===== src/rtl/fire_scheduler.sv =====
// fire_scheduler: round-robin fire arbiter with per-mode cooldown, ammo tracking and timed reload
module fire_scheduler #(
    parameter int AMMO_MAX   = 8,
    parameter int CD_SPRAY   = 4,
    parameter int CD_NARROW  = 2,
    parameter int RELOAD_CYC = 16
) (
    input  logic        clk,
    input  logic        reset_n,
    input  logic        req0,
    input  logic        req1,
    input  logic [3:0]  angle0,
    input  logic [3:0]  angle1,
    input  logic [1:0]  mode0,
    input  logic [1:0]  mode1,
    input  logic        reload_req,
    output logic        fire,
    output logic [3:0]  fire_angle,
    output logic [1:0]  fire_mode,
    output logic        ack0,
    output logic        ack1,
    output logic [3:0]  ammo,
    output logic        busy,
    output logic [1:0]  state,
    output logic [15:0] shots_fired
);
    typedef enum logic [1:0] {IDLE, ISSUE, COOLDOWN, RELOAD} state_t;

    localparam logic [3:0] AMMO_FULL   = 4'(AMMO_MAX);
    localparam logic [3:0] CD_S_LAST   = 4'(CD_SPRAY - 1);
    localparam logic [3:0] CD_N_LAST   = 4'(CD_NARROW - 1);
    localparam logic [7:0] RELOAD_LAST = 8'(RELOAD_CYC - 1);

    state_t     cur, nxt;
    logic [3:0] cd_cnt;
    logic [7:0] rl_cnt;
    logic       last_gnt;
    logic       v0, v1, win1, grant, cd_done, rl_done;

    assign state = cur;
    assign busy  = cur != IDLE;

    // Request qualification, round-robin winner and next-state selection
    always_comb begin
        v0      = req0 && !mode0[1];
        v1      = req1 && !mode1[1];
        win1    = v1 && (!v0 || !last_gnt);
        cd_done = cd_cnt == (fire_mode[0] ? CD_N_LAST : CD_S_LAST);
        rl_done = rl_cnt == RELOAD_LAST;
        grant   = 1'b0;
        nxt     = cur;
        case (cur)
            IDLE: begin
                if (ammo == 4'd0 || (reload_req && ammo < AMMO_FULL)) begin
                    nxt = RELOAD;
                end else if (v0 || v1) begin
                    nxt   = ISSUE;
                    grant = 1'b1;
                end
            end
            ISSUE:    nxt = COOLDOWN;
            COOLDOWN: nxt = cd_done ? IDLE : COOLDOWN;
            RELOAD:   nxt = rl_done ? IDLE : RELOAD;
            default:  nxt = IDLE;
        endcase
    end

    // State register
    always_ff @(posedge clk or negedge reset_n) begin
        if (!reset_n) cur <= IDLE;
        else          cur <= nxt;
    end

    // Cooldown and reload counters run only in their own state, so they are zero on entry
    always_ff @(posedge clk or negedge reset_n) begin
        if (!reset_n) begin
            cd_cnt <= 4'd0;
            rl_cnt <= 8'd0;
        end else begin
            cd_cnt <= (cur == COOLDOWN) ? cd_cnt + 4'd1 : 4'd0;
            rl_cnt <= (cur == RELOAD) ? rl_cnt + 8'd1 : 8'd0;
        end
    end

    // Grant side effects land on the edge entering ISSUE so fire/ack/ammo are visible during ISSUE
    always_ff @(posedge clk or negedge reset_n) begin
        if (!reset_n) begin
            fire        <= 1'b0;
            ack0        <= 1'b0;
            ack1        <= 1'b0;
            fire_angle  <= 4'd0;
            fire_mode   <= 2'd0;
            ammo        <= AMMO_FULL;
            shots_fired <= 16'd0;
            last_gnt    <= 1'b1;
        end else begin
            fire <= grant;
            ack0 <= grant && !win1;
            ack1 <= grant && win1;
            if (grant) begin
                fire_angle  <= win1 ? angle1 : angle0;
                fire_mode   <= win1 ? mode1 : mode0;
                ammo        <= ammo - 4'd1;
                shots_fired <= shots_fired + {15'd0, shots_fired != 16'hFFFF};
                last_gnt    <= win1;
            end else if (cur == RELOAD && rl_done) begin
                ammo <= AMMO_FULL;
            end
        end
    end
endmodule


===== config.mk =====
export PLATFORM = asap7
export DESIGN_NAME = fire_scheduler
export DESIGN_NICKNAME = d
export VERILOG_FILES = /design/src/rtl/fire_scheduler.sv
export SDC_FILE = /design/constraint.sdc
export NUM_CORES = 1
export LEC_CHECK = 0
export BUFFER_PORTS_ARGS = -buffer_cell BUFx2_ASAP7_75t_R
export CAP_MARGIN = 20
export CORE_MARGIN = 1.5
export CORE_UTILIZATION = 50
export CORNER = TC
export DETAILED_ROUTE_END_ITERATION = 8
export PLACE_DENSITY = 0.83
export SYNTH_ARGS = -nofsm -noshare
export SYNTH_HDL_FRONTEND = slang
export SYNTH_SLANG_ARGS = --single-unit

===== constraint.sdc =====
# times in ps, capacitances in fF
create_clock -name clk -period 260 [get_ports clk]
set_input_delay 26 -clock clk [delete_from_list [all_inputs] [get_ports clk]]
set_output_delay 26 -clock clk [all_outputs]
set_load 1 [all_outputs]

After elaboration in Yosys (flattened, before gate mapping)

Cells that the tools add are included.

Output and inout port bits: 32
Register bits: 44

Equality and inequality tests: 7
Mux-type cells: 15
Magnitude comparators: 1
Reductions and logical operators: 19
$add $sub $neg: 4

Operator list:

| cell                   | count |
|---|---|
| $add A16 B1 Y16        | 1 |
| $mux W4                | 4 |
| $ne A16 B16 Y1 const B | 1 |
| $mux W2                | 6 |
| $add A8 B1 Y8 const B  | 1 |
| $eq A8 B4 Y1 const B   | 1 |
| $mux W8                | 1 |
| $pmux W2 S4            | 1 |
| $logic_and A1 B1 Y1    | 7 |
| $logic_not A1 Y1       | 5 |
| $add A4 B1 Y4 const B  | 1 |
| $eq A2 B2 Y1 const B   | 2 |
| $eq A4 B2 Y1           | 1 |
| $logic_not A4 Y1       | 1 |
| $lt A4 B4 Y1 const B   | 1 |
| $reduce_bool A2 Y1     | 2 |
| $sub A4 B1 Y4 const B  | 1 |
| $logic_or A1 B1 Y1     | 3 |
| $mux W1                | 3 |
| $ne A3 B3 Y1 const B   | 1 |
| $eq A2 B1 Y1 const B   | 1 |
| $logic_not A2 Y1       | 1 |

Depth between registers and ports, before layout

Gate-level depths: netlist of the first run.

Depth in word-level cells: 7
Mapped depth: 6
Gate-level depth less buffers: 6

Worst setup path after synthesis of the first run

Ideal clock, no wire load.

Kind: register to register
Start point: reg shots_fired[2]
End point: reg shots_fired[14]
Clock period less this slack: 275.3 ps
Stages on the path, launching flop included: 6
Data arrival time: 246.7 ps
Path buffers: 0
Setup slack: -15.3 ps
Path through: DFFASRHQNx1 OR4x1 NOR3x1 AND4x1 AND3x2 XNOR2x1

Word-level cells in the longest chain between the ends: 2

Ends and longest elaborated chain:

| what                   | RTL line | text |
|---|---|---|
| from (decl)            | 25       | `output logic [15:0] shots_fired` |
| from (signal assigned) | 104      | `shots_fired <= shots_fired + {15'd0, shots_fired != 16'hFFFF};` |
| $ne A16 B16 Y1         | 104      |  |
| $add A16 B1 Y16 (*)    | 104      |  |

Every way passes the cells marked *; elsewhere a longest branch is shown, timed or not.
A chain may end at the register's enable or synchronous reset.

Worst setup path in the final report of the first run

Start point: reg shots_fired[8]
End point: reg shots_fired[5]

Word-level cells in the longest chain between the ends: 2

Ends and longest elaborated chain:

| what            | RTL line |
|---|---|
| $ne A16 B16 Y1  | 104 |
| $add A16 B1 Y16 | 104 |

No other way between the ends.

==> impl_metrics.toml, run 1 <==
[timing]
setup-tns-final_ps = -42.5
slew_headroom_pct = 62.2
setup_violations = 8
finClkSkew_ps = 6.27
setup_slack_ps = -12.1
final_max_slew_viol_count = 0
hold_viol_final = 0
fmax_ghz = 3.68
period_share_pct = 105
rsz0062_at_grt = "yes"
period_needed_ps = 272
tightest_slew_ps = 121

[detailed_routing]
antenna_left = 0
wirelength_m2_um = 223
drt-initial-drc-count = 25
dr_total_vias = 2376
routedWlPerCell_um = 1.59
wl_m3_um = 349
wirelength_um = 663
drc_errors = 0
viasPerCell = 5.71
route.m4.wl_um = 73
drt_first_pass_iters = 2

[critical_path]
worst-path-buf-inv = 0
cp-start-kind = "flip-flop"
worst_ep_required_time_ps = 302
timing.setup.critical_path_class = "reg -> reg"
cpMostUsedCell = "OR4x1"
crit_arrival_ps = 314
crit_slowest_cell = "DFFASRHQNx1"
setup.worst_path.end_class = "flip-flop"
cp_slowest_stage_delay_ps = 70
cp_max_fo = 7
critPathTopFamily = "simple AND/OR/NAND/NOR gates"
path_cells = "OR4x1 -> OR4x1 -> AND4x2 -> AND3x1 -> XNOR2x2"
reg2reg_from = "shots_fired[8]$_DFFE_PN0P_"
critPathLaunch = "shots_fired[8]$_DFFE_PN0P_"

[power]
p_clk_share_pct = 14.6
power_leakage_uw = 0.0354
p_seq_share_pct = 37.4
switching_power_uw = 261
switching_share_pct = 35.9
p_per_area_nw_per_um2 = 16100
peakVddDrop_mv = 4.38
p_comb_share_pct = 48.1
intPower_uw = 465
power.total_uw = 726

[outcome]
status = "finished, violations left"
violations = "negative setup slack"

[synth]
synth_ff_type = "DFFASRHQNx1"
synth.area.top_cells = "DFFASRHQNx1 50%, AND2x2 5.5%, INVx1 4.8%"
ys_ff_latch = 44
async_reset_ff_share_pct = 100
ys_seq_area_share_pct = 50.3
synth.top_cell.area_share_pct = 50.3
yosysTopAreaCell = "DFFASRHQNx1"
syn_area_per_cell_um2 = 0.158
synth_warnings = 1
syn_area_um2 = 33.1
ys_types = 34
syn_inst = 210

[cts]
cts-root-buf = "BUFx2"
cts_buffers = 5
cts_max_path_buffers = 2
cts_htree_levels = 2
clock_sinks = 44
clk_pin_slew_worst_paths_ps = 42
clk_latency_ps = 57
cts_tree = "built"

[finish]
fill_cells = 316
fin_nets = 374
syn2layout_area_growth_pct = 36.3
n_antenna_cell = 0
drive_gt1_share_pct = 46.4

[floorplan]
ioPinCount = 49
core_area_um2 = 63.4
start_util_pct = 52.3
die-area_um2 = 124
dieHeight_um = 11.1
fp-row-count = 29
die_w_um = 11.1

[grt]
grt_max_degree = 27
grtUsageTotal_pct = 6.49
grt.overflow.total = 0
grt_pass1_vias = 2231
grt_pass1_wl_um = 1040

[worst_hold_path]
min-delay-start = "mode0[0]"
hold_class = "in -> reg"

[job]
cap_violations = 0

[placed_design]
gp_congestion = 0.550
hpwl_um = 514
portBuffers = 48
## per-layer routing
metal / track usage, % / part of all wire (%) / vias to the layer above
M7: 0 / 0 / -
M6: 0 / 0 / 0
M1: - / - / 913
M3: 13.2 / 53 / 147
M4: 3.12 / 11 / 27
M5: 1.88 / 2.4 / 0
M2: 13.4 / 34 / 1289
## worst paths after layout
check	end	slack, ps	cells past startpoint
worst max register to register	shots_fired[5]$_DFFE_PN0P_	-12	5
max in group asynchronous	cd_cnt[3]$_DFF_PN0_	173	4
min in group asynchronous	ammo[0]$_DFFE_PN0P_	12	3
worst max-delay path	shots_fired[5]$_DFFE_PN0P_	-12	5
worst min register to register	fire_mode[1]$_DFFE_PN0P_	68	2
worst min-delay path	fire_mode[0]$_DFFE_PN0P_	4	3
## synthesized netlist by cell type (all sizes together), types with 4 or more instances
library cell	count
DFFASRHQN	44
INV	40
AND2	22
AND3	17
NAND2	13
XNOR2	13
AND4	7
NOR2	6
OAI21	6
OR4	6
OA31	5
XOR2	5
OR3	4
## tightest hold or removal path: cells and delay by family
| family | cells | cell delay [ps] |
|---|---|---|
| AND/OR/NAND/NOR | 1 | 19 |
| AO/OA/AOI/OAI | 1 | 22 |
| buffers and inverters | 1 | 15 |
## power groups by stage
stage,Sequential [uW],Combinational [uW],Clock [uW]
after floorplan,287,191,0
after global placement,276,330,0
after detailed placement,277,337,0
after CTS,271,341,107
after global routing,274,365,113
final,271,349,106
## cell families after synthesis
kind of cell / count (synthesis) / synth area share, %
and+or+nand+nor: 83 / 24.9
DFF: 44 / 50.3
buffers and inverters: 43 / 6.69
AOI/OAI and AO/OA: 21 / 8.84
xor gates and xnor gates: 18 / 9.06
other: 1 / 0.132
## final cells by class
class	instances	area (um2)	area share (%)
multi-input combinational	123	14.4	32.0
timing repair buffer	99	7.87	17.4
inverter	40	1.82	4.04
clock buffer	6	0.569	1.26
clock inverter	2	0.160	0.355
sequential	44	16.7	36.9
tie	44	1.92	4.26
tap	58	1.69	3.75
## state kept, by name, summed over array words and instances, names as in the netlist
| register | flops |
|---|---|
| ack1 | 1 |
| rl_cnt | 8 |
| fire_angle | 4 |
| ack0 | 1 |
| last_gnt | 1 |
| state | 2 |
| cd_cnt | 4 |
| ammo | 4 |
| fire_mode | 2 |
| shots_fired | 16 |
| fire | 1 |
## layout by cell type, fill, tap and decap left out, types with 6 or more instances in the layout
master and instances:
AND2x2 21, AND3x1 12, BUFx2 63, BUFx3 40, DFFASRHQNx1 44, INVx1 35, NAND2x1 11, NOR2x1 6
OAI21x1 6, OR4x1 6, TIEHIx1 44, XNOR2x1 8
## metrics by stage
step / utilization [%] / area, um2 / hold slack (ps) / setup slack (ps) / cells
after detailed placement: 68.0 / 43.1 / 51.1 / -18.1 / 392
after CTS: 69.8 / 44.3 / 1.42 / -6.69 / 405
after global routing: 71.2 / 45.2 / 0.00350 / -12.0 / 416
after floorplan: - / 35.1 / -0.668 / -12.7 / 253
final: 71.2 / 45.2 / 3.64 / -12.1 / 416
after global placement: 68.0 / 43.1 / 51.3 / -14.1 / 392
## what timing repair did
action	in CTS	in global routing
setup endpoints to repair	15	13
hold endpoints to repair	26	5
cloned	1	0
hold buffers	3	7
setup buffers	1	4
pin swaps	1	4
gates resized for setup	1	2
Power figures use the tool's default switching activity.
==> inputs of run 2 (changes only) <==
==> constraint.sdc (replaced) <==
# times in ps, capacitances in fF
create_clock -name clk -period 260 [get_ports clk]
set_input_delay 26 -clock clk [delete_from_list [all_inputs] [get_ports clk]]
set_output_delay 26 -clock clk [all_outputs]
set_load 0.5 [all_outputs]
==> run 2 against run 1 <==
Effect of this change:
- the run still ends with negative setup slack unresolved
- via count up 0.93%
- clock power is 20% higher
- register-to-register slack barely moved
- total power increased by 2.7%
- fmax hardly changed
- flip-flop and latch count unchanged
- worst setup slack got worse by 0.14 ps
- final area is 1.4% higher
- sequential power is essentially flat
- die area is the same
==> impl_metrics.toml, run 2 (same netlist as run 1, synthesis figures left out) <==
[outcome]
status = "finished, violations left"
violations = "negative setup slack"

[detailed_routing]
routedWlPerCell_um = 1.57
drc_errors = 0
dr_total_vias = 2398
viasPerCell = 5.76
wirelength_um = 652
drt_first_pass_iters = 2
antenna_left = 0
drt-initial-drc-count = 57

[critical_path]
worst_ep_required_time_ps = 298
timing.setup.critical_path_class = "reg -> reg"
cp-start-kind = "flip-flop"
setup.worst_path.end_class = "flip-flop"
path_cells = "OR4x1 -> OR4x1 -> AND4x2 -> BUFx6f -> AND4x2 -> XNOR2x2"
cp_max_fo = 6
crit_slowest_cell = "DFFASRHQNx1"
crit_arrival_ps = 311
cp_slowest_stage_delay_ps = 71

[finish]
top_register = "shots_fired"
largest_reg_flops = 16
syn2layout_area_growth_pct = 38.1
drive_gt1_share_pct = 46.9
fin_nets = 374
fill_cells = 304
largestRegisters = "shots_fired (16), rl_cnt (8)"
final_cell_mix = "57 x BUFx2, 46 x BUFx3, 44 x DFFASRHQNx1, 44 x TIEHIx1, 34 x INVx1"
n_antenna_cell = 0
layout_commonest_cell = "BUFx2"

[timing]
setup_violations = 8
setup-tns-final_ps = -46.2
hold_slack_ps = 2.52
final_max_slew_viol_count = 0
slew_headroom_pct = 72.4
tightest_slew_ps = 88.4
fmax_ghz = 3.67
setup_slack_ps = -12.2
finClkSkew_ps = 6.72
period_share_pct = 105
period_needed_ps = 272
hold_viol_final = 0
rsz0062_at_grt = "yes"

[floorplan]
start_util_pct = 52.3
ioPinCount = 49
die-area_um2 = 124
fp-row-count = 29
core_area_um2 = 63.4
dieHeight_um = 11.1
die_w_um = 11.1

[power]
p_seq_share_pct = 36.4
switching_share_pct = 33.5
p_clk_share_pct = 17.0
intPower_uw = 495
p_comb_share_pct = 46.6
power_leakage_uw = 0.0372
peakVddDrop_mv = 4.68
p_per_area_nw_per_um2 = 16300
switching_power_uw = 250

[placed_design]
gp_congestion = 0.544
hpwl_um = 496
dp_slack_ps = -15.9
portBuffers = 48

[cts]
clk_pin_slew_worst_paths_ps = 41
clk_latency_ps = 56
cts-root-buf = "BUFx2"
clock_sinks = 44
cts_max_path_buffers = 2
cts_htree_levels = 2
cts_buffers = 5
cts_tree = "built"

[grt]
grt_max_degree = 29
grt_pass1_wl_um = 1050
grt_pass1_vias = 2288
grtUsageTotal_pct = 6.59
grt.overflow.total = 0

[worst_hold_path]
hold_class = "in -> reg"

[job]
cap_violations = 0
[run 2: cell count changes in the layout (fill, tap and decap cells not counted), sizes merged]
cell,previous run,this run
INV,42,40
BUF,105,108
AND4,8,7
[run 2: worst paths after layout]
path	startpoint	endpoint	slack, ps	cells after the start
min in group asynchronous	reset_n	shots_fired[0]$_DFFE_PN0P_	15	4
setup reg to reg	shots_fired[0]$_DFFE_PN0P_	shots_fired[9]$_DFFE_PN0P_	-12	6
hold / removal	req1	ack0$_DFF_PN0_	3	3
max in group asynchronous	reset_n	ammo[3]$_DFFE_PN1P_	192	4
setup / recovery	shots_fired[0]$_DFFE_PN0P_	shots_fired[9]$_DFFE_PN0P_	-12	6
hold reg to reg	fire_mode[1]$_DFFE_PN0P_	fire_mode[1]$_DFFE_PN0P_	66	2
[run 2: power by group through the flow]
stage          clock network, uW  logic, uW  registers, uW
4_1_cts                      128        339            271
6_report                     127        347            272
5_1_grt                      133        364            275
3_3_place_gp                   0        320            276
2_1_floorplan                  0        185            287
3_5_place_dp                   0        324            277
[run 2: final cells by class]
cell class              count  area (um2)  area share, %
well taps                  58        1.69           3.70
multi-input cells         122        14.6           31.9
flip-flops and latches     44        16.7           36.4
clock buffers               8       0.948           2.07
inverters                  40        1.84           4.01
tie cells                  44        1.92           4.21
repair buffers            100        8.11           17.7
[run 2: critical path: cells and delay by family, from the launching register on]
family | cells | cell delay [ps]
buffers and inverters | 1 | 23
xor gates and xnor gates | 1 | 27
DFF | 1 | 71
and+or+nand+nor | 4 | 131
[run 2: per-stage QoR]
| stage | cell area, um2 | instances | power (uW) | utilization [%] |
|---|---|---|---|---|
| 3_3_place_gp | 43.3 | 394 | 596 | 68.3 |
| 3_5_place_dp | 43.3 | 394 | 601 | 68.3 |
| 2_1_floorplan | 35.2 | 253 | 472 | - |
| 4_1_cts | 45.2 | 412 | 738 | 71.3 |
| 6_report | 45.8 | 416 | 745 | 72.2 |
| 5_1_grt | 45.8 | 416 | 772 | 72.2 |
[run 2: timing repair]
| action | CTS | global route |
|---|---|---|
| pin swaps | 7 | 5 |
| setup buffers | 8 | 2 |
| setup endpoints to repair | 15 | 9 |
| gates cloned | 0 | 0 |
| resized for setup | 3 | 4 |
| hold buffers | 2 | 2 |
| hold endpoints to repair | 16 | 7 |
[run 2: layer usage]
metal / GRT usage [%] / share of wire [%] / wire length (um) / vias up
M1: - / - / - / 904
M2: 13.0 / 32 / 208 / 1301
M3: 14.5 / 55 / 356 / 162
M4: 2.47 / 11 / 69 / 31
M5: 1.88 / 2.6 / 17 / 0
M6: 0 / 0 / 0 / 0
M7: 0 / 0 / 0 / -
==> inputs of run 3 (changes only) <==
--- a/config.mk
+++ b/config.mk
@@ -11,7 +11,7 @@
 export CORE_UTILIZATION = 50
 export CORNER = TC
 export DETAILED_ROUTE_END_ITERATION = 8
-export PLACE_DENSITY = 0.83
+export PLACE_DENSITY = 0.8
 export SYNTH_ARGS = -nofsm -noshare
 export SYNTH_HDL_FRONTEND = slang
 export SYNTH_SLANG_ARGS = --single-unit
==> constraint.sdc (replaced) <==
# times in ps, capacitances in fF
create_clock -name clk -period 310 [get_ports clk]
set_input_delay 31 -clock clk [delete_from_list [all_inputs] [get_ports clk]]
set_output_delay 31 -clock clk [all_outputs]
set_load 0.5 [all_outputs]
==> run 3 against run 2 <==
Effect of this change:
- the run now ends clean
- via count is 9.5% lower
- total power fell by 28%
- final cell count down 10%
- highest routed layer unchanged
- count of clock-buffer cells in the layout stayed put
==> impl_metrics.toml, run 3 (same netlist as run 1, synthesis figures left out) <==
[placed_design]
gp_congestion = 0.555
dp_slack_ps = 21.9
hpwl_um = 462
placed_cell_area_um2 = 40.5
numPlacedInstances = 364
portBuffers = 48

[critical_path]
cp_max_fo = 14
critPathLaunch = "shots_fired[8]$_DFFE_PN0P_"
reg2reg_from = "shots_fired[8]$_DFFE_PN0P_"
cp-start-kind = "flip-flop"
setup.worst_path.end_class = "flip-flop"
worst_ep_required_time_ps = 348
crit_arrival_ps = 332
timing.setup.critical_path_class = "reg -> reg"

[finish]
final_cell_mix = "56 x BUFx2, 44 x DFFASRHQNx1, 44 x TIEHIx1"
largest_reg_flops = 16
fin_nets = 331
largestRegisters = "shots_fired (16), rl_cnt (8)"
fin_area_um2 = 41.3
seq_area_um2 = 16.7
top_register = "shots_fired"
fill_cells = 357
n_antenna_cell = 0
multi_input_area_um2 = 14.2
stdcell_count = 373
syn2layout_area_growth_pct = 24.5
drive_gt1_share_pct = 38.4
layout_commonest_cell = "BUFx2"

[timing]
hold_viol_final = 0
finClkSkew_ps = 4.93
period_share_pct = 94.9
period_needed_ps = 294
slew_headroom_pct = 61.6
setup_slack_ps = 15.7
setup-tns-final_ps = 0
fmax_ghz = 3.40
tightest_slew_ps = 123
rsz0062_at_grt = "no"
final_max_slew_viol_count = 0
setup_violations = 0

[power]
power.total_uw = 537
power_leakage_uw = 0.0292
peakVddDrop_mv = 2.98
p_per_area_nw_per_um2 = 13000

[outcome]
status = "finished clean"

[cts]
cts_max_path_buffers = 2
cts_htree_levels = 2
cts_setup_buffers = 0
cts_tree = "built"
clock_sinks = 44
clk_latency_ps = 54
cts_buffers = 5
cts-root-buf = "BUFx2"
clk_pin_slew_worst_paths_ps = 37

[floorplan]
dieHeight_um = 11.1
fp-row-count = 29
ioPinCount = 49
die-area_um2 = 124
core_area_um2 = 63.4
die_w_um = 11.1
start_util_pct = 52.3

[grt]
grt.overflow.total = 0
grt_max_degree = 28
grt_pass1_vias = 2172
grt_pass1_wl_um = 980
grtUsageTotal_pct = 5.99

[detailed_routing]
drt-initial-drc-count = 20
drt_first_pass_iters = 3
antenna_left = 0
wirelength_m2_um = 194
drc_errors = 0
dr_total_vias = 2169
routedWlPerCell_um = 1.53
viasPerCell = 5.82
wl_m3_um = 286
route.m4.wl_um = 68
wirelength_um = 572

[worst_hold_path]
hold_class = "in -> async"

[job]
cap_violations = 0
-- run 3: changes by cell type in the layout (fill, tap and decap cells not counted), sizes merged --
cell and change:
BUF -43
-- run 3: metal layers --
metal / global-route usage, % / part of all wire (%)
M7: 0 / 0
M6: 0 / 0
M5: 2.18 / 4.0
M4: 3.08 / 12
M3: 12.4 / 50
M2: 11.6 / 34
-- run 3: power breakdown --
part           leakage (uW)  internal [uW]  switching [uW]  total (uW)
logic                0.0210            117            97.7         214
clock network      0.000716           33.5            50.5        84.0
registers           0.00743            196            42.6         239
total                0.0292            346             191         537
-- run 3: worst max-delay path: stages, from the launching register on --
cell         delay (ps)
DFFASRHQNx1          78
OR4x1                52
OR4x1                40
AND4x2               45
AND4x2               34
XNOR2x2              28
-- run 3: timing repair --
| action | CTS | global route |
|---|---|---|
| gates resized for setup | 0 | 0 |
| endpoints found under the hold margin | 24 | 0 |
| hold buffers | 1 | 0 |
-- run 3: area by class of cell --
type | instances | area share [%]
clock buffers | 8 | 1.66
inverters | 40 | 4.38
well taps | 58 | 4.10
tie cells | 44 | 4.66
flip-flops and latches | 44 | 40.4
repair buffers | 57 | 10.4
multi-input cells | 122 | 34.4
-- run 3: worst paths after layout --
| path | end | slack (ps) | depth (start not counted) |
|---|---|---|---|
| max | shots_fired[3]$_DFFE_PN0P_ | 16 | 5 |
| min | ack1$_DFF_PN0_ | 1 | 2 |
| max reg2reg | shots_fired[3]$_DFFE_PN0P_ | 16 | 5 |
| min reg2reg | shots_fired[12]$_DFFE_PN0P_ | 60 | 1 |
| max in group asynchronous | shots_fired[14]$_DFFE_PN0P_ | 219 | 3 |
| min in group clk | fire_angle[3]$_DFFE_PN0P_ | 11 | 3 |
-- run 3: stage by stage --
stage | utilization (%) | hold WS (ps)
finish | 65.1 | 1.47
global route | 65.1 | 4.82
CTS | 65.1 | 3.73
detailed placement | 63.9 | 53.1
global placement | 63.9 | 53.5
floorplan | - | 4.33
